This run uses the IHP SG13G2 PDK with a modified .lib file. The gates' delay, capacitance and power values were changed, so the results differ from those of the original IHP SG13G2. The other PDK files (.lef, .gds, wire RC) are unchanged.

--- src/rtl/bram_snapshot_pkg.sv ---
// Shared constants for the BRAM snapshot capture block.
// State encoding, default widths and small state helpers.
package bram_snapshot_pkg;

    localparam int DIN_WIDTH_DEF  = 32;
    localparam int ADDR_WIDTH_DEF = 10;
    localparam int DECIM_WIDTH    = 8;

    localparam logic [1:0] ST_IDLE    = 2'd0;
    localparam logic [1:0] ST_ARMED   = 2'd1;
    localparam logic [1:0] ST_CAPTURE = 2'd2;
    localparam logic [1:0] ST_DONE    = 2'd3;

    function automatic logic st_busy(input logic [1:0] st);
        return (st == ST_ARMED) || (st == ST_CAPTURE);
    endfunction

    function automatic logic st_rearmable(input logic [1:0] st);
        return (st == ST_IDLE) || (st == ST_DONE);
    endfunction

endpackage

--- src/rtl/bram_snapshot_edge_detect.sv ---
// Registered rising-edge detector for a level input.
// rise = d & ~d_q, with d_q cleared by reset.
module edge_detect (
    input  logic clk,
    input  logic rst_n,
    input  logic d,
    output logic rise
);

    logic d_q;

    always_ff @(posedge clk or negedge rst_n) begin
        if (!rst_n) begin
            d_q <= 1'b0;
        end else begin
            d_q <= d;
        end
    end

    assign rise = d & ~d_q;

endmodule

--- src/rtl/bram_snapshot.sv ---
// Triggered snapshot of a sample stream into a BRAM write port.
// Optional decimation is enabled with BRAM_SNAPSHOT_DECIM_EN.
module bram_snapshot
    import bram_snapshot_pkg::*;
#(
    parameter int DIN_WIDTH  = DIN_WIDTH_DEF,
    parameter int ADDR_WIDTH = ADDR_WIDTH_DEF
) (
    input  logic                   fpga_clk,
    input  logic                   rst_n,
    input  logic [DIN_WIDTH-1:0]   din,
    input  logic                   din_valid,
    input  logic                   arm,
    input  logic                   trigger,
`ifdef BRAM_SNAPSHOT_DECIM_EN
    input  logic [DECIM_WIDTH-1:0] decim,
`endif
    output logic [ADDR_WIDTH-1:0]  bram_addr,
    output logic [DIN_WIDTH-1:0]   bram_din,
    output logic                   bram_we,
    output logic                   busy,
    output logic                   done
);

    logic [1:0]            state;
    logic [1:0]            state_nxt;
    logic [ADDR_WIDTH-1:0] cnt;
    logic                  arm_rise;
    logic                  last;
    logic                  dec_hit;
    logic                  accept;
    logic                  rearm;
    logic                  start;

    edge_detect u_arm_edge (
        .clk   (fpga_clk),
        .rst_n (rst_n),
        .d     (arm),
        .rise  (arm_rise)
    );

    assign rearm = arm_rise && st_rearmable(state);
    assign start = (state == ST_ARMED) && trigger;
    assign last  = &cnt;

`ifdef BRAM_SNAPSHOT_DECIM_EN
    logic [DECIM_WIDTH-1:0] dcnt;

    // Counts valid samples in CAPTURE; the first of each group is kept.
    always_ff @(posedge fpga_clk or negedge rst_n) begin
        if (!rst_n) begin
            dcnt <= '0;
        end else if (start) begin
            dcnt <= '0;
        end else if ((state == ST_CAPTURE) && din_valid) begin
            if (dcnt >= decim) begin
                dcnt <= '0;
            end else begin
                dcnt <= dcnt + 1'b1;
            end
        end
    end

    assign dec_hit = (dcnt == '0);
`else
    assign dec_hit = 1'b1;
`endif

    assign accept = (state == ST_CAPTURE) && din_valid && dec_hit;

    always_comb begin
        state_nxt = state;
        case (state)
            ST_IDLE: begin
                if (arm_rise) state_nxt = ST_ARMED;
            end
            ST_ARMED: begin
                if (trigger) state_nxt = ST_CAPTURE;
            end
            ST_CAPTURE: begin
                if (accept && last) state_nxt = ST_DONE;
            end
            ST_DONE: begin
                if (arm_rise) state_nxt = ST_ARMED;
            end
            default: state_nxt = ST_IDLE;
        endcase
    end

    always_ff @(posedge fpga_clk or negedge rst_n) begin
        if (!rst_n) begin
            state <= ST_IDLE;
        end else begin
            state <= state_nxt;
        end
    end

    // Counter saturates at the top address so it can never wrap to 0.
    always_ff @(posedge fpga_clk or negedge rst_n) begin
        if (!rst_n) begin
            cnt <= '0;
        end else if (rearm) begin
            cnt <= '0;
        end else if (accept && !last) begin
            cnt <= cnt + 1'b1;
        end
    end

    always_ff @(posedge fpga_clk or negedge rst_n) begin
        if (!rst_n) begin
            bram_we   <= 1'b0;
            bram_addr <= '0;
            bram_din  <= '0;
        end else begin
            bram_we <= accept;
            if (accept) begin
                bram_addr <= cnt;
                bram_din  <= din;
            end
        end
    end

    assign busy = st_busy(state);
    assign done = (state == ST_DONE);

endmodule

--- config.mk ---
export PLATFORM = ihp-sg13g2
export DESIGN_NAME = bram_snapshot
export DESIGN_NICKNAME = d
export VERILOG_FILES = /design/src/rtl/bram_snapshot_pkg.sv /design/src/rtl/bram_snapshot_edge_detect.sv /design/src/rtl/bram_snapshot.sv
export SDC_FILE = /design/constraint.sdc
export NUM_CORES = 1
export LEC_CHECK = 0
export ABC_AREA = 1
export ABC_CLOCK_PERIOD_IN_PS = 1610
export BUFFER_PORTS_ARGS = -buffer_cell sg13g2_buf_2
export CAP_MARGIN = 20
export CORE_AREA = 25 25 123 126
export CTS_CLUSTER_SIZE = 7
export DETAILED_ROUTE_END_ITERATION = 8
export DIE_AREA = 0 0 148 151
export LIB_FILES = /design/modified/sg13g2_stdcell_typ_1p20V_25C.lib
export PLACE_DENSITY = 0.76
export SLEW_MARGIN = 20
export SYNTH_ARGS = -nofsm -noshare
export SYNTH_HDL_FRONTEND = slang
export SYNTH_HIERARCHICAL = 1
export SYNTH_SLANG_ARGS = --single-unit
export TNS_END_PERCENT = 20
--- constraint.sdc ---
create_clock -name fpga_clk -period 1.61 [get_ports fpga_clk]
set_input_delay 0.161 -clock fpga_clk [delete_from_list [all_inputs] [get_ports fpga_clk]]
set_output_delay 0.161 -clock fpga_clk [all_outputs]
set_load 0.01 [all_outputs]
--- ihp-sg13g2_excerpts/config.mk ---
# Some lines of ihp-sg13g2/config.mk
# The design's config.mk overrides what is set with ?=.
export DONT_USE_CELLS += \
sg13g2_lgcp_1 \
sg13g2_sighold \
sg13g2_slgcp_1 \
sg13g2_dfrbp_2
export IO_PLACER_V ?= Metal2
export IO_PLACER_H ?= Metal3
export CORE_MARGIN ?= 17.5
export PLACE_DENSITY ?= 0.65
export MIN_ROUTING_LAYER    ?= Metal2
export MAX_ROUTING_LAYER    ?= Metal5
--- ihp-sg13g2_excerpts/tech.lef ---
# Some lines of ihp-sg13g2/lef/sg13g2_tech.lef
LAYER Metal2
  TYPE ROUTING ;
  DIRECTION VERTICAL ;
  PITCH 0.48 ;
  WIDTH 0.20 ;
END Metal2
LAYER Metal3
  TYPE ROUTING ;
  DIRECTION HORIZONTAL ;
  PITCH 0.42 ;
  WIDTH 0.20 ;
END Metal3
LAYER Metal4
  TYPE ROUTING ;
  DIRECTION VERTICAL ;
  PITCH 0.48 ;
  WIDTH 0.20 ;
END Metal4
LAYER Metal5
  TYPE ROUTING ;
  DIRECTION HORIZONTAL ;
  PITCH 0.42 ;
  WIDTH 0.20 ;
END Metal5
# Some lines of ihp-sg13g2/lef/sg13g2_stdcell.lef
SITE CoreSite
  CLASS CORE ;
  SIZE 0.48 BY 3.78 ;
END CoreSite
--- ihp-sg13g2_excerpts/setRC.tcl ---
# Some lines of ihp-sg13g2/setRC.tcl
# kohm/um and pF/um, for estimates until the routed wires are extracted.
set_layer_rc -layer Metal2 -resistance 2.53519E-03 -capacitance 1.69121E-04
set_layer_rc -layer Metal3 -resistance 1.54329E-03 -capacitance 1.82832E-04
set_layer_rc -layer Metal4 -resistance 6.31424E-04 -capacitance 1.66454E-04
set_layer_rc -layer Metal5 -resistance 6.84051E-04 -capacitance 8.57431E-05
set_wire_rc -signal -resistance 2.07259E-03 -capacitance 1.73072E-04
set_wire_rc -clock -resistance 2.48603E-03 -capacitance 1.44812E-04
--- ihp-sg13g2_excerpts/modified/cells.lib ---
/* modified .lib: these are not the original PDK's values */
/* An excerpt, not the whole library; the values are the modified ones that the flow read. Cells:
   for some kinds of gate, the type with the most total area after synthesis of run 1. It also
   covers part of the worst setup path after layout of run 1. Some of that path's arcs have their
   delay table, with only the index points near the path's slews and loads. The other tables are
   samples, cut to their first index points. Everything else is left out. */
/* /design/modified/sg13g2_stdcell_typ_1p20V_25C.lib (modified) */
library (sg13g2_stdcell_typ_1p20V_25C) {
  delay_model : table_lookup;
  capacitive_load_unit (1,pf);
  leakage_power_unit : "1pW";
  time_unit : "1ns";
  voltage_unit : "1V";
  input_threshold_pct_fall : 50;
  input_threshold_pct_rise : 50;
  nom_voltage : 1.2;
  output_threshold_pct_fall : 50;
  output_threshold_pct_rise : 50;
  slew_lower_threshold_pct_fall : 20;
  slew_lower_threshold_pct_rise : 20;
  slew_upper_threshold_pct_fall : 80;
  slew_upper_threshold_pct_rise : 80;
  power_lut_template (POWER_7x7ds1) {
    variable_1 : input_transition_time;
    variable_2 : total_output_net_capacitance;
  }
  lu_table_template (TIMING_DELAY_7x7ds1) {
    variable_1 : input_net_transition;
    variable_2 : total_output_net_capacitance;
  }
  power_lut_template (passive_POWER_7x1ds1) {
    variable_1 : input_transition_time;
  }
  cell (sg13g2_a21oi_1) {
    area : 9.072;
    cell_leakage_power : 211.782;
    pin (Y) {
      direction : "output";
      function : "!((A1*A2)+B1)";
      max_capacitance : 0.3;
      timing () {
        related_pin : "A1";
        timing_sense : negative_unate;
        timing_type : combinational;
        cell_rise (TIMING_DELAY_7x7ds1) {
          index_1 ("0.0186, 0.0966, 0.174");
          index_2 ("0.001, 0.0234, 0.039");
          values ( \
            "0.055354, 0.21087, 0.317108", \
            "0.0857244, 0.249171, 0.35591", \
            "0.102349, 0.281373, 0.389471" \
          );
        }
      }
    }
    pin (A1) {
      direction : "input";
      capacitance : 0.00289336;
    }
    pin (A2) {
      direction : "input";
      capacitance : 0.00292751;
    }
    pin (B1) {
      direction : "input";
      capacitance : 0.00276316;
    }
  }
  cell (sg13g2_buf_1) {
    area : 7.2576;
    pin (X) {
      direction : "output";
      function : "A";
      max_capacitance : 0.3;
      timing () {
        related_pin : "A";
        timing_sense : positive_unate;
        timing_type : combinational;
        cell_rise (TIMING_DELAY_7x7ds1) {
          index_1 ("0.0186, 0.0966");
          index_2 ("0.001, 0.0234, 0.039");
          values ( \
            "0.0770364, 0.178738, 0.246281", \
            "0.12861, 0.231303, 0.298956" \
          );
        }
      }
    }
    pin (A) {
      direction : "input";
      capacitance : 0.00203705;
    }
  }
  cell (sg13g2_buf_2) {
    area : 9.072;
    cell_leakage_power : 441.154;
    pin (X) {
      direction : "output";
      function : "A";
      max_capacitance : 0.6;
    }
    pin (A) {
      direction : "input";
      capacitance : 0.00235733;
    }
  }
  cell (sg13g2_dfrbpq_1) {
    area : 48.9888;
    cell_leakage_power : 1235.45;
    pin (Q) {
      direction : "output";
      function : "IQ";
      max_capacitance : 0.3;
      timing () {
        related_pin : "CLK";
        timing_sense : non_unate;
        timing_type : rising_edge;
        cell_rise (TIMING_DELAY_7x7ds1) {
          index_1 ("0.0186, 0.0966, 0.174");
          index_2 ("0.001, 0.0234");
          values ( \
            "0.2204, 0.312394", \
            "0.273375, 0.36618", \
            "0.309568, 0.402202" \
          );
        }
      }
    }
    pin (CLK) {
      direction : "input";
      capacitance : 0.00199417;
      internal_power () {
        rise_power (passive_POWER_7x1ds1) {
          index_1 ("0.0186, 0.0966, 0.174");
          values ( \
            "0.0107154, 0.0103407, 0.0103663" \
          );
        }
      }
    }
    pin (D) {
      direction : "input";
      capacitance : 0.00102213;
    }
    pin (RESET_B) {
      direction : "input";
      capacitance : 0.0036624;
    }
    ff (IQ,IQN) {
      clear : "RESET_B'";
      clocked_on : "CLK";
      next_state : "D";
    }
  }
  cell (sg13g2_inv_1) {
    area : 5.4432;
    cell_leakage_power : 126.006;
    pin (Y) {
      direction : "output";
      function : "!(A)";
      max_capacitance : 0.3;
    }
    pin (A) {
      direction : "input";
      capacitance : 0.0029248;
    }
  }
  cell (sg13g2_inv_2) {
    area : 7.2576;
    pin (Y) {
      direction : "output";
      function : "!(A)";
      max_capacitance : 0.6;
      timing () {
        related_pin : "A";
        timing_sense : negative_unate;
        timing_type : combinational;
        cell_rise (TIMING_DELAY_7x7ds1) {
          index_1 ("0.0966, 0.174");
          index_2 ("0.001, 0.0468");
          values ( \
            "0.0434259, 0.163464", \
            "0.0533112, 0.206535" \
          );
        }
      }
    }
    pin (A) {
      direction : "input";
      capacitance : 0.00578838;
    }
  }
  cell (sg13g2_mux2_1) {
    area : 18.144;
    cell_leakage_power : 354.728;
    pin (X) {
      direction : "output";
      function : "(!S*A0)+(S*A1)";
      max_capacitance : 0.3;
      timing () {
        related_pin : "A0";
        timing_sense : positive_unate;
        timing_type : combinational;
        cell_rise (TIMING_DELAY_7x7ds1) {
          index_1 ("0.0186, 0.0966, 0.174");
          index_2 ("0.001, 0.0234");
          values ( \
            "0.126753, 0.240055", \
            "0.18373, 0.297566", \
            "0.222503, 0.337772" \
          );
        }
      }
      internal_power () {
        related_pin : "S";
        rise_power (POWER_7x7ds1) {
          index_1 ("0.0186, 0.0966, 0.174");
          index_2 ("0.001, 0.0234, 0.039");
          values ( \
            "0.00499222, 0.00520155, 0.00521668", \
            "0.00494199, 0.0051407, 0.00517282", \
            "0.00492483, 0.0050846, 0.00511848" \
          );
        }
      }
    }
    pin (A0) {
      direction : "input";
      capacitance : 0.00286397;
    }
    pin (A1) {
      direction : "input";
      capacitance : 0.00297115;
    }
    pin (S) {
      direction : "input";
      capacitance : 0.00520182;
    }
  }
  cell (sg13g2_nand2_1) {
    area : 7.2576;
    cell_leakage_power : 94.2449;
    pin (Y) {
      direction : "output";
      function : "!(A*B)";
      max_capacitance : 0.3;
      timing () {
        related_pin : "A";
        timing_sense : negative_unate;
        timing_type : combinational;
        cell_rise (TIMING_DELAY_7x7ds1) {
          index_1 ("0.0186, 0.0966");
          index_2 ("0.001, 0.0234");
          values ( \
            "0.027716, 0.10597", \
            "0.0533208, 0.158006" \
          );
        }
      }
      internal_power () {
        related_pin : "B";
        rise_power (POWER_7x7ds1) {
          index_1 ("0.0186, 0.0966, 0.174");
          index_2 ("0.001, 0.0234");
          values ( \
            "0.00118925, 0.0012792", \
            "0.00109625, 0.00119621", \
            "0.00116717, 0.00115861" \
          );
        }
      }
    }
    pin (A) {
      direction : "input";
      capacitance : 0.00274163;
    }
    pin (B) {
      direction : "input";
      capacitance : 0.00282921;
    }
  }
  cell (sg13g2_nor2_1) {
    area : 7.2576;
    cell_leakage_power : 197.358;
    pin (Y) {
      direction : "output";
      function : "!(A+B)";
      max_capacitance : 0.3;
    }
    pin (A) {
      direction : "input";
      capacitance : 0.00249336;
    }
    pin (B) {
      direction : "input";
      capacitance : 0.00239363;
    }
  }
  cell (sg13g2_nor2_2) {
    area : 10.8864;
    pin (Y) {
      direction : "output";
      function : "!(A+B)";
      max_capacitance : 0.3;
      timing () {
        related_pin : "B";
        timing_sense : negative_unate;
        timing_type : combinational;
        cell_rise (TIMING_DELAY_7x7ds1) {
          index_1 ("0.0966, 0.174, 0.3294");
          index_2 ("0.001, 0.0234");
          values ( \
            "0.0954321, 0.246498", \
            "0.11497, 0.298984", \
            "0.142066, 0.379244" \
          );
        }
      }
    }
    pin (A) {
      direction : "input";
      capacitance : 0.00475872;
    }
    pin (B) {
      direction : "input";
      capacitance : 0.00459554;
    }
  }
  cell (sg13g2_o21ai_1) {
    area : 9.072;
    cell_leakage_power : 287.473;
    pin (Y) {
      direction : "output";
      function : "!((A1+A2)*B1)";
      max_capacitance : 0.3;
      timing () {
        related_pin : "A1";
        timing_sense : negative_unate;
        timing_type : combinational;
        cell_rise (TIMING_DELAY_7x7ds1) {
          index_1 ("0.0186, 0.0966");
          index_2 ("0.001, 0.0234, 0.039");
          values ( \
            "0.0962518, 0.322023, 0.476617", \
            "0.137302, 0.368686, 0.523688" \
          );
        }
      }
    }
    pin (A1) {
      direction : "input";
      capacitance : 0.00252866;
    }
    pin (A2) {
      direction : "input";
      capacitance : 0.00250545;
    }
    pin (B1) {
      direction : "input";
      capacitance : 0.00240722;
    }
  }
  cell (sg13g2_xnor2_1) {
    area : 14.5152;
    cell_leakage_power : 436.278;
    pin (Y) {
      direction : "output";
      function : "!(A^B)";
      max_capacitance : 0.3;
      timing () {
        related_pin : "A";
        timing_sense : non_unate;
        timing_type : combinational;
        cell_rise (TIMING_DELAY_7x7ds1) {
          index_1 ("0.0186, 0.0966, 0.174");
          index_2 ("0.001, 0.0234");
          values ( \
            "0.0652753, 0.223698", \
            "0.0983254, 0.2623", \
            "0.118857, 0.29564" \
          );
        }
      }
    }
    pin (A) {
      direction : "input";
      capacitance : 0.00567801;
    }
    pin (B) {
      direction : "input";
      capacitance : 0.00513919;
    }
  }
}
(results with the modified .lib)
======== Yosys cells after proc, flatten, opt, wreduce, memory -nomap -nowiden ========
Cells that the tools add are included.
Widths: inputs -> output; s select.
storage, ports and cells
  flip-flop bits (word level) ............. 56
  latch bits .............................. 0
  bits in writable memories ............... 0
  memory bits (read-only) ................. 0
  input port bits ......................... 37
  word-level logic and storage cells ...... 33
  memories kept ........................... 0
cells by class
  add/subtract/negate cells ............... 1
  multiply operators ...................... 0
  div/mod/pow operators ................... 0
  $lt $le $gt $ge ......................... 0
  equality and inequality tests ........... 6
  shift-type cells ........................ 0
  multiplexer cells ....................... 6
  bitwise gates (word level) .............. 2
  reductions and logical operators ........ 12
operator list
  operator               number
  $mux 10                2
  $add 10x1->10 const B  1
  $reduce_and 10->1      1
  $mux 2                 3
  $pmux 2 s3             1
  $eq 2x2->1 const B     2
  $logic_and 1x1->1      4
  $ne 2x1->1 const B     2
  $reduce_and 3->1       1
  $eq 2x1->1 const B     1
  $logic_not 2->1        1
  $logic_or 1x1->1       2
  $ne 2x2->1 const B     1
  $reduce_bool 2->1      1
  $reduce_or 2->1        1
  $and 1x1->1            1
  $logic_not 1->1        1
  $not 1->1              1

======== Logic depth before layout (Yosys ltp) ========
Gate-level depths: netlist of run 1.
  depth in word-level cells ............... 5
  depth in mapped cells ................... 10

======== Modules after synthesis ========
Netlist of run 1, hierarchy kept.
by module, submodules not included
  module         times used  cells each  area each (um^2)
  bram_snapshot  1           189         4203.9
  edge_detect    1           4           74.4

======== Worst setup path after synthesis of run 1 ========
Ideal clock, no wire load.
  path kind ............................... reg-to-reg
  from .................................... register cnt[2]
  to ...................................... register cnt[8]
  setup time .............................. 0.172 ns
  arrival ................................. 1.428 ns
  data required time ...................... 1.438 ns
  setup slack ............................. 0.010 ns
  cell stages (with the launch flop) ...... 10
  period minus slack after synthesis ...... 1.600 ns
  path through ............................ dfrbpq_1 -> nand3_1 -> inv_2 -> nand4_1 -> nor2_2 -> nand4_1 -> buf_4 -> nand2_2 -> nand3_1 -> nand2_1
on the way
  word-level cells in the longest chain between the ends .. 4
  elaborated cells on any way between the ends .. 7
RTL lines
  element                                                                RTL line              RTL
  start: declaration                                                     bram_snapshot.sv:27   logic [ADDR_WIDTH-1:0] cnt;
  start signal: assignment                                               bram_snapshot.sv:105  cnt <= cnt + 1'b1;
  parallel branches: the longest is 4 deep, another holds $add 10x1->10  -
Several ways; the timed one is not identified. The select of a mux whose other input is x is not followed.
A chain may end at the register's enable or synchronous reset.

======== Worst setup path after layout of run 1 ========
  from .................................... register cnt[1]
  to ...................................... register cnt[6]
Same word-level chain as after synthesis.

======== Cells and area after synthesis of run 1, for the excerpt's cell types ========
cells by type
  library cell     number  area of all instances (um^2)
  dfrbpq_1         56      2743.4
  mux2_1           37      671.3
  nand2_1          23      166.9
  xnor2_1          7       101.6
  inv_1            18      98.0
  buf_2            4       36.3
  o21ai_1          4       36.3
  inv_2            4       29.0
  a21oi_1          3       27.2
  buf_1            3       21.8
  nor2_1           2       14.5
  nor2_2           1       10.9
  other types (7)  31      321.1
  total            193     4278.3

======== Slew, load and delay along the final worst setup path of run 1 ========
With extracted wires. A load is pins plus wire; the timer also models wire resistance, so a delay can differ from the table's value at that load.
start of the path
  path kind ............................... reg-to-reg
  clock arrival at the launching flip-flop .. 0.3687 ns
arc by arc
  library cell  timing arc  transitions   input wire delay (ns)  slew at the input (ns)  load capacitance (pF)  cell delay (ns)  output arrival (ns)
  dfrbpq_1      CLK -> Q    rise -> rise  0.0000                 0.0685                  0.0081                 0.2837           0.6524
  nand3_1       C -> Y      rise -> fall  0.0001                 0.0606                  0.0106                 0.1588           0.8113
  inv_2         A -> Y      fall -> rise  0.0001                 0.1349                  0.0069                 0.0659           0.8773
  nand4_1       A -> Y      rise -> fall  0.0001                 0.0523                  0.0094                 0.1670           1.0444
  nor2_2        B -> Y      fall -> rise  0.0001                 0.1686                  0.0085                 0.1741           1.2186
  nand4_1       A -> Y      rise -> fall  0.0001                 0.1388                  0.0126                 0.2371           1.4558
  nand2_2       A -> Y      fall -> rise  0.0001                 0.2182                  0.0156                 0.1116           1.5675
  buf_1         A -> X      rise -> rise  0.0001                 0.0897                  0.0082                 0.1570           1.7245
  nand3_1       A -> Y      rise -> fall  0.0001                 0.0681                  0.0043                 0.0988           1.8233
  nand2_1       A -> Y      fall -> rise  0.0000                 0.0871                  0.0016                 0.0529           1.8762
at the end point
  arrival ................................. 1.8762 ns
  data required time ...................... 1.8180 ns
  setup slack ............................. -0.0583 ns

(results with the modified .lib)
==> results of run 1 <==
per-layer routing:
metal   vias to the layer above  global-route usage  wire [um]  part of all wire
Metal5                        -                   0          0                 0
Metal1                      953                   -          -                 -
Metal2                      826               0.130       4240              0.49
Metal3                       35              0.0880       4120              0.48
Metal4                        0            0.000424        282             0.033
synthesized netlist by cell type (3+ instances only):
cell type and number:
nand4_1 13, o21ai_1 4, inv_1 18, buf_1 3, buf_2 4, dfrbpq_1 56
nand2_1 23, mux2_1 37, inv_2 4, a21oi_1 3, xnor2_1 7, nand3_1 11
power breakdown:
group	internal [mW]	switching (mW)
sequential	2.01	0.0550
clock	0.193	0.224
combinational	0.195	0.202
worst paths after layout:
kind | startpoint | endpoint | slack [ps]
setup / recovery | cnt[1] | cnt[6] | -60
hold / removal | din[3] | bram_din[3] | 90
setup reg to reg | cnt[1] | cnt[6] | -60
hold reg to reg | bram_addr[8] | bram_addr[8] | 420
max in group asynchronous | rst_n | bram_din[22] | 880
min in group asynchronous | rst_n | bram_din[21] | 150
sequential cells by signal, indices dropped and copies added, names as in the netlist:
| name | count |
|---|---|
| u_arm_edge/d_q | 1 |
| bram_addr | 10 |
| bram_we | 1 |
| cnt | 10 |
| state | 2 |
| bram_din | 32 |
repair_timing:
action	in CTS	in global routing
hold buffers	1	0
pin swaps	4	4
setup endpoints to repair	18	43
setup buffers	4	2
endpoints found under the hold margin	1	0
resized for setup	6	5
critical path: cells and delay by family (launching register included):
family                 cells  cell delay, ps
and+or+nand+nor            7            1000
DFF                        1             280
buffers and inverters      2             230
placed cells by master, fill, tap and decap left out:
cell and instances:
nor2_2 2, nand3_1 11, o21ai_1 4, nand4_1 13, inv_2 4, nand2_1 22, xor2_1 1, dfrbpq_1 55
xnor2_1 7, nor2_1 1, a21oi_1 3, inv_1 18, a22oi_1 1, buf_1 32, buf_4 13, nand2_2 3
nand2b_1 2, mux2_1 37, dfrbpq_2 1, dlygate4sd3_1 1, buf_2 86, buf_8 4
stage by stage:
stage / TNS, ps / hold slack, ps / utilization / cell area (sq um)
CTS: -250 / 69.3 / 0.573 / 5490
global route: -2710 / 49.6 / 0.577 / 5530
finish: -404 / 87.3 / 0.577 / 5530
global placement: 0 / 321 / 0.552 / 5290
floorplan: 0 / 206 / - / 4280
detailed placement: -1460 / 322 / 0.553 / 5300
cells by family (layout without fill, tap and decap cells):
| group | after synthesis | in the layout | synth area share |
|---|---|---|---|
| flops | 56 | 56 | 0.641 |
| simple gates | 54 | 54 | 0.111 |
| mux | 37 | 37 | 0.157 |
| buf+inv | 30 | 158 | 0.0467 |
| compound gates | 8 | 8 | 0.0174 |
| xor+xnor | 8 | 8 | 0.0271 |
layout make-up:
class / instances / area [sq um] / share of cell area
Clock buffer: 9 / 131 / 0.0236
Multi-Input combinational cell: 107 / 1340 / 0.243
Inverter: 22 / 127 / 0.0230
Timing Repair Buffer: 127 / 1180 / 0.214
Sequential cell: 56 / 2750 / 0.497
==> results.toml, run 1 <==
[grt]
grt_pass1_vias = 1936
grt_first_pass_wirelength_um = 12900
overflow = 0
antenna_found_initial = 0
grt_start_max_net_pins = 9
groute.usage.overall = 0.0534

[floorplan]
boundaryPins = 82
taps = 0
die_w_um = 148
coreArea_sq_mm = 0.00958
initial_core_util = 0.447
dieArea_sq_mm = 0.0223
die_y_um = 151
rows = 26

[timing]
worstMarginPinSlew_ps = 276
fanout_violations = 0
hold_viol = 0
setup_ws_ps = -58.3
setup_viol = 9
rsz0062_at_grt = "true"
slew_viol_final = 0
fin_crit_sh = 1.04
slew_headroom = 0.890
fmax_mhz = 599
period_needed_ps = 1670
fin_skew_ps = 6.78

[critical_path]
r2r_cells = 9
worstPathRequired_ps = 1820
critPathKind = "flop to flop"
crit_path_start_kind = "flop"
cp_max_fo = 3
end_kind = "flop"
critical-path-max-stage-delay_ps = 280
path_cells = "nand3_1 -> inv_2 -> nand4_1 -> nor2_2 -> nand4_1 -> nand2_2 -> buf_1 -> nand3_1 -> nand2_1"
cp_data_arrival_time_ps = 1880
slowest_stage = "dfrbpq_1"

[drt]
routedWlPerCell_um = 26.9
drt_first_pass_iters = 4
postRouteAntennaNets = 0
drtIter0Drc = 53
drt-total-wl_um = 8640
num_vias = 1814
drc = 0
viasPerCell = 5.65

[clock_tree]
clock-sinks = 56
htree_levels = 3
cts-root-buf = "buf_4"
cts_tree = "built"
clk_latency_ps = 370
clk_pin_slew_ps = 70
cts_inserted_buffers = 9
clk_path_buf_depth = 2

[synth]
ys_ff_latch = 56
synth_area_leader_cell = "dfrbpq_1"
synth.top_cell.area_share = 0.641
synthDistinctLibCells = 19
syn-cell-area_sq_mm = 0.00428
syn-num-nets = 230
ys.flop_type = "dfrbpq_1"
synth.avg_cell_area_sq_um = 22.2
yosys_warnings = 4
seq_area_frac_synth = 0.641
yosys-top-cells-area = "dfrbpq_1 (64%), mux2_1 (16%), nand2_1 (3.9%)"
syn_inst = 193

[place]
io_buffer_count = 81
dp_slack_ps = -134
dp.final_hpwl_um = 6990
dpl.cell_count = 305
gp_congestion = 0.593

[finish]
fin_nets = 360
drive_gt1_frac = 0.352
syn2layout_area_growth_pct = 29.2
antenna_cells = 0
fill_cells = 505
fin_cells = 321

[worst_hold_path]
min_path_type = "input pin to flop"
whs_path_depth = 2

[status]
outcome = "complete, but fails checks"
violations = "negative setup slack"

[power_and_ir_drop]
peakVddDrop_mv = 3.75
finalPower_mw = 2.88
p_leak_nw = 479
p_per_area_mw_per_mm2 = 521

[flow_run]
cap_violations = 0
No activity file was read; power rests on OpenSTA's default activity.
==> run 2, diff against run 1 <==
- CELL_PAD_IN_SITES_DETAIL_PLACEMENT: default -> 1
- CELL_PAD_IN_SITES_GLOBAL_PLACEMENT: default -> 1
- CORE_AREA: 25 25 123 126 -> 25 25 134 137
- DIE_AREA: 0 0 148 151 -> 0 0 159 162
- PLACE_DENSITY: 0.76 -> default
- PLACE_DENSITY_LB_ADDON: default -> 0.1
(results with the modified .lib)
==> run 2 against run 1 <==
  * The flow still finishes with violations (negative setup slack)
  * Via count down 2.7%
  * Register-to-register slack better by 20 ps
  * Power up 0.97%
  * Count of clock-buffer cells in the layout unchanged
  * Cell count up 0.62%
  * Combinational power up 1%
  * Sequential share of layout area down 0.29 points
  * Critical endpoint is now cnt[4]
  * Clock power up 3%
  * Die area up 15%
  * Cell area up 0.66%
  * First-iteration DRC count up 64%
  * Sequential power about the same
==> results.toml, run 2 (same netlist as run 1, synthesis figures left out) <==
[grt]
antenna_found_initial = 0
use_metal2 = 0.125
busiest_layer = "Metal2"
grt_first_pass_wirelength_um = 14300
grt_pass1_vias = 2048
use_metal4 = 0
use_metal3 = 0.0799
groute.usage.overall = 0.0499
grt_start_max_net_pins = 9
overflow = 0

[place]
dp.final_hpwl_um = 7400
place_area_sq_mm = 0.00531
io_buffer_count = 81
dpl.cell_count = 304
gp_congestion = 0.520

[critical_path]
end_kind = "flop"
critPathKind = "flop to flop"
reg2reg_to = "cnt[4]"
slowest_stage = "dfrbpq_1"
crit_path_start_kind = "flop"
path_cells = "nand3_1 -> inv_2 -> buf_1 -> buf_1 -> buf_1 -> buf_1 -> buf_1 -> nand2_1 -> xnor2_1 -> nand4_1 -> nand2_1"
crit_top_cell = "buf_1"
worstPathRequired_ps = 1820
critical-path-max-stage-delay_ps = 290
cp_max_fo = 2
rr_startpoint = "cnt[2]"
r2r_setup_slack_ps = -40
r2r_cells = 11
cp.buffers_inverters = 6
cp_data_arrival_time_ps = 1860
crit_family = "buffers and inverters"

[drt]
drc = 0
routedWlPerCell_um = 28.4
drtIter0Drc = 87
postRouteAntennaNets = 0
num_vias = 1765
drt-total-wl_um = 9180
drt_first_pass_iters = 4
viasPerCell = 5.46

[worst_hold_path]
worstHoldStart = "din[22]"
min_path_type = "input pin to flop"
hold_end = "bram_din[22]"
whs_path_depth = 2

[timing]
period_needed_ps = 1650
hold_viol = 0
worstMarginPinSlew_ps = 274
fanout_violations = 0
fin_skew_ps = 14.8
slew_headroom = 0.891
setup_ws_ps = -40.5
rsz0062_at_grt = "true"
fmax_mhz = 606
fin_crit_sh = 1.03
slew_viol_final = 0
setup_viol = 9

[power_and_ir_drop]
internal_power_mw = 2.41
p_seq_frac = 0.714
switchingPower_mw = 0.500
power.share.combinational = 0.138
peakVddDrop_mv = 10.6
power.share.clock = 0.149
swShare = 0.172
p_leak_nw = 646
p_per_area_mw_per_mm2 = 523

[finish]
fin_cells = 323
antenna_cells = 0
final_common_cell = "buf_2"
largest-register = "bram_din"
final_cell_mix = "buf_2 (91), dfrbpq_1 (54), mux2_1 (37)"
stdcell_area_sq_mm = 0.00556
largest_reg_flops = 32
fin_nets = 362
syn2layout_area_growth_pct = 30.0
top_regs = "bram_din (32), bram_addr (10), cnt (10)"
drive_gt1_frac = 0.365

[floorplan]
die_w_um = 159
die_y_um = 162
rows = 29
coreArea_sq_mm = 0.0119
boundaryPins = 82
initial_core_util = 0.360
dieArea_sq_mm = 0.0258
taps = 0

[status]
violations = "negative setup slack"
outcome = "complete, but fails checks"

[clock_tree]
clk_path_buf_depth = 2
clk_pin_slew_ps = 80
cts_inserted_buffers = 9
cts-root-buf = "buf_4"
clock-sinks = 56
htree_levels = 3
cts_tree = "built"
clk_latency_ps = 380

[flow_run]
cap_violations = 0
-- run 2: power groups by stage --
stage          clock network (mW)  logic, mW  registers [mW]
2_1_floorplan                   0      0.114            2.14
5_1_grt                     0.502      0.455            2.09
3_5_place_dp                    0      0.392            2.11
3_3_place_gp                    0      0.389            2.10
6_report                    0.432      0.401            2.07
4_1_cts                     0.457      0.404            2.08
-- run 2: worst max path at each step --
stage / depth (start not counted) / start / slack (ps) / end
2_1_floorplan: 9 / cnt[2] / 10 / cnt[8]
3_3_place_gp: 8 / cnt[1] / 40 / cnt[8]
3_5_place_dp: 8 / cnt[1] / -50 / cnt[6]
4_1_cts: 8 / cnt[0] / -30 / cnt[6]
5_1_grt: 10 / cnt[2] / -190 / state[0]
6_report: 11 / cnt[2] / -40 / cnt[4]
-- run 2: what timing repair did --
| action | in CTS | in global routing |
|---|---|---|
| setup buffers | 8 | 1 |
| pin swaps | 7 | 4 |
| endpoints found under the setup margin | 9 | 48 |
| hold buffers | 1 | 0 |
| cloned | 0 | 0 |
| hold endpoints to repair | 1 | 0 |
| resized for setup | 2 | 10 |
-- run 2: stage by stage --
stage               utilization  TNS [ps]  setup slack (ps)  hold WS [ps]  power [mW]
finish                    0.468      -217             -40.5          89.0        2.91
global route              0.468     -1790              -191          47.3        3.05
detailed placement        0.447      -273             -50.7           322        2.50
floorplan                     -         0              9.89           206        2.25
global placement          0.447         0              43.7           322        2.49
CTS                       0.464      -108             -25.6          70.1        2.94
-- run 2: layer usage --
layer / share of wire / vias up / wire length, um
Metal1: - / 956 / -
Metal2: 0.55 / 796 / 5050
Metal3: 0.44 / 13 / 4050
Metal4: 0.0086 / 0 / 79
Metal5: 0 / - / 0
-- run 2: final cells by class --
| cell class | instances | area (sq um) |
|---|---|---|
| fillers | 800 | 6330 |
| flip-flops and latches | 56 | 2750 |
| multi-input cells | 107 | 1340 |
| repair buffers | 129 | 1220 |
| clock buffers | 9 | 131 |
| inverters | 22 | 127 |
==> run 3, diff against run 2 <==
- SYNTH_HIERARCHICAL: 1 -> default
(results with the modified .lib)
==> run 3 against run 2 <==
  * The run still ends with negative setup slack unresolved
  * Cell count is 1.5% higher
  * Via count is 2.8% higher
  * Wire length is 4.4% higher
  * Sequential power hardly changed
  * Worst hold slack worse by 14 ps
  * Die area stayed put
  * Synthesized cell count is 2.1% lower
  * Non-clock buffer count is 10 higher
  * Synthesized area is 0.38% lower
  * Sequential share of layout area is 0.63 points lower
  * Clock power is 1% higher
==> results.toml, run 3 <==
[worst_hold_path]
whs_path_depth = 2
hold_end = "bram_din[17]"
worstHoldStart = "din[17]"
min_path_type = "input pin to flop"

[critical_path]
r2r_setup_slack_ps = -80
reg2reg_to = "cnt[7]"
rr_startpoint = "cnt[2]"
r2r_cells = 9
cp_data_arrival_time_ps = 1910
cp_max_fo = 2
worstPathRequired_ps = 1830
crit_path_start_kind = "flop"
end_kind = "flop"
critPathKind = "flop to flop"

[floorplan]
die_w_um = 159
dieArea_sq_mm = 0.0258
rows = 29
initial_core_util = 0.358
coreArea_sq_mm = 0.0119
boundaryPins = 82
taps = 0
die_y_um = 162

[drt]
drc = 0
viasPerCell = 5.53
drt_first_pass_iters = 4
num_vias = 1814
postRouteAntennaNets = 0
drtIter0Drc = 60
drt-total-wl_um = 9590
routedWlPerCell_um = 29.2

[synth]
yosysMostFrequentCell = "dfrbpq_1"
ys_top_cells_by_count = "dfrbpq_1 (56), mux2_1 (38), nand2_1 (21)"
syn-cell-area_sq_mm = 0.00426
synth.top_cell.area_share = 0.644
yosys_warnings = 1
synth_area_leader_cell = "dfrbpq_1"
synth.avg_cell_area_sq_um = 22.6
syn-num-nets = 226
syn_inst = 189
seq_area_frac_synth = 0.644
ys.flop_type = "dfrbpq_1"
synthDistinctLibCells = 19
ys_ff_latch = 56
yosys-top-cells-area = "dfrbpq_1 (64%), mux2_1 (16%), nand2_1 (3.6%)"

[clock_tree]
cts_tree = "built"
clk_latency_ps = 390
cts-root-buf = "buf_4"
cts_inserted_buffers = 9
clock-sinks = 56
clk_path_buf_depth = 2
clk_pin_slew_ps = 80
htree_levels = 3

[finish]
largest-register = "bram_din"
final_cell_mix = "buf_2 (87), dfrbpq_1 (52), buf_1 (42)"
fin_nets = 367
largest_reg_flops = 32
drive_gt1_frac = 0.351
fill_cells = 800
top_regs = "bram_din (32), bram_addr (10), cnt (10)"
stdcell_area_sq_mm = 0.00564
utilization = 0.475
final_common_cell = "buf_2"
antenna_cells = 0
syn2layout_area_growth_pct = 32.4

[timing]
slew_headroom = 0.885
rsz0062_at_grt = "true"
period_needed_ps = 1690
fanout_violations = 0
timing.hold.ws_ps = 74.6
hold_viol = 0
final.setup.tns_ps = -531
setup_viol = 9
fin_skew_ps = 7.14
setup_ws_ps = -78.3
fmax_mhz = 592
slew_viol_final = 0
worstMarginPinSlew_ps = 287
fin_crit_sh = 1.05

[status]
outcome = "complete, but fails checks"
violations = "negative setup slack"

[grt]
grt_pass1_vias = 1983
grt_first_pass_wirelength_um = 14500
groute.usage.overall = 0.0513
overflow = 0
antenna_found_initial = 0
grt_start_max_net_pins = 9

[flow_run]
cap_violations = 0

[place]
dp.final_hpwl_um = 7600
place_area_sq_mm = 0.00534
io_buffer_count = 81
dp_slack_ps = -87.4
gp_congestion = 0.530

[power_and_ir_drop]
peakVddDrop_mv = 4.98
p_per_area_mw_per_mm2 = 519
p_leak_nw = 637
run 3: cells by family after synthesis:
logic type                after synthesis  synth area share
xor gates and xnor gates                8            0.0272
AOI/OAI and AO/OA                       7            0.0153
and+or+nand+nor                        53             0.109
DFF                                    56             0.644
muxes                                  38             0.162
buffers and inverters                  27            0.0426
run 3: cell type report:
type                    count  area (sq um)  area share
clock buffers               9           131      0.0232
repair buffers            139          1310       0.233
flip-flops and latches     56          2750       0.487
inverters                  18          99.8      0.0177
multi-input cells         106          1350       0.239
run 3: what timing repair did:
action | in CTS | in global routing
pin swaps | 3 | 3
resized for setup | 6 | 5
endpoints found under the hold margin | 1 | 0
endpoints found under the setup margin | 21 | 12
setup buffers | 13 | 5
hold buffers | 1 | 0
run 3: layer usage:
layer | wire length, um | part of all wire | track usage | vias to the layer above
Metal4 | 36 | 0.0038 | 0 | 0
Metal2 | 5470 | 0.57 | 0.135 | 839
Metal1 | - | - | - | 969
Metal3 | 4080 | 0.43 | 0.0774 | 6
Metal5 | 0 | 0 | 0 | -
run 3: report_power, final:
group	internal [mW]	switching (mW)	total, mW
Combinational	0.212	0.213	0.424
Clock	0.194	0.243	0.438
Sequential	2.01	0.0563	2.07
run 3: per-stage QoR:
| step | power [mW] | std cells |
|---|---|---|
| after detailed placement | 2.50 | 300 |
| after floorplan | 2.25 | 189 |
| after CTS | 2.95 | 323 |
| after global routing | 3.06 | 328 |
| final | 2.93 | 328 |
| after global placement | 2.50 | 300 |
run 3: worst max path at each step:
stage             start  cells past startpoint      to
2_1_floorplan    cnt[1]                      9  cnt[8]
3_3_place_gp   state[0]                      7  cnt[9]
3_5_place_dp     cnt[0]                      8  cnt[1]
4_1_cts          cnt[1]                      9  cnt[0]
5_1_grt          cnt[2]                      9  cnt[0]
6_report         cnt[2]                      9  cnt[7]
run 3: critical path, stage by stage (launching register included):
cell and delay [ps]:
dfrbpq_1 290, nand3_1 170, inv_2 70, nand4_1 170, nor2_2 170, nand4_1 210, nand2_2 100, buf_2 150
nand3_1 110, nand2_1 70
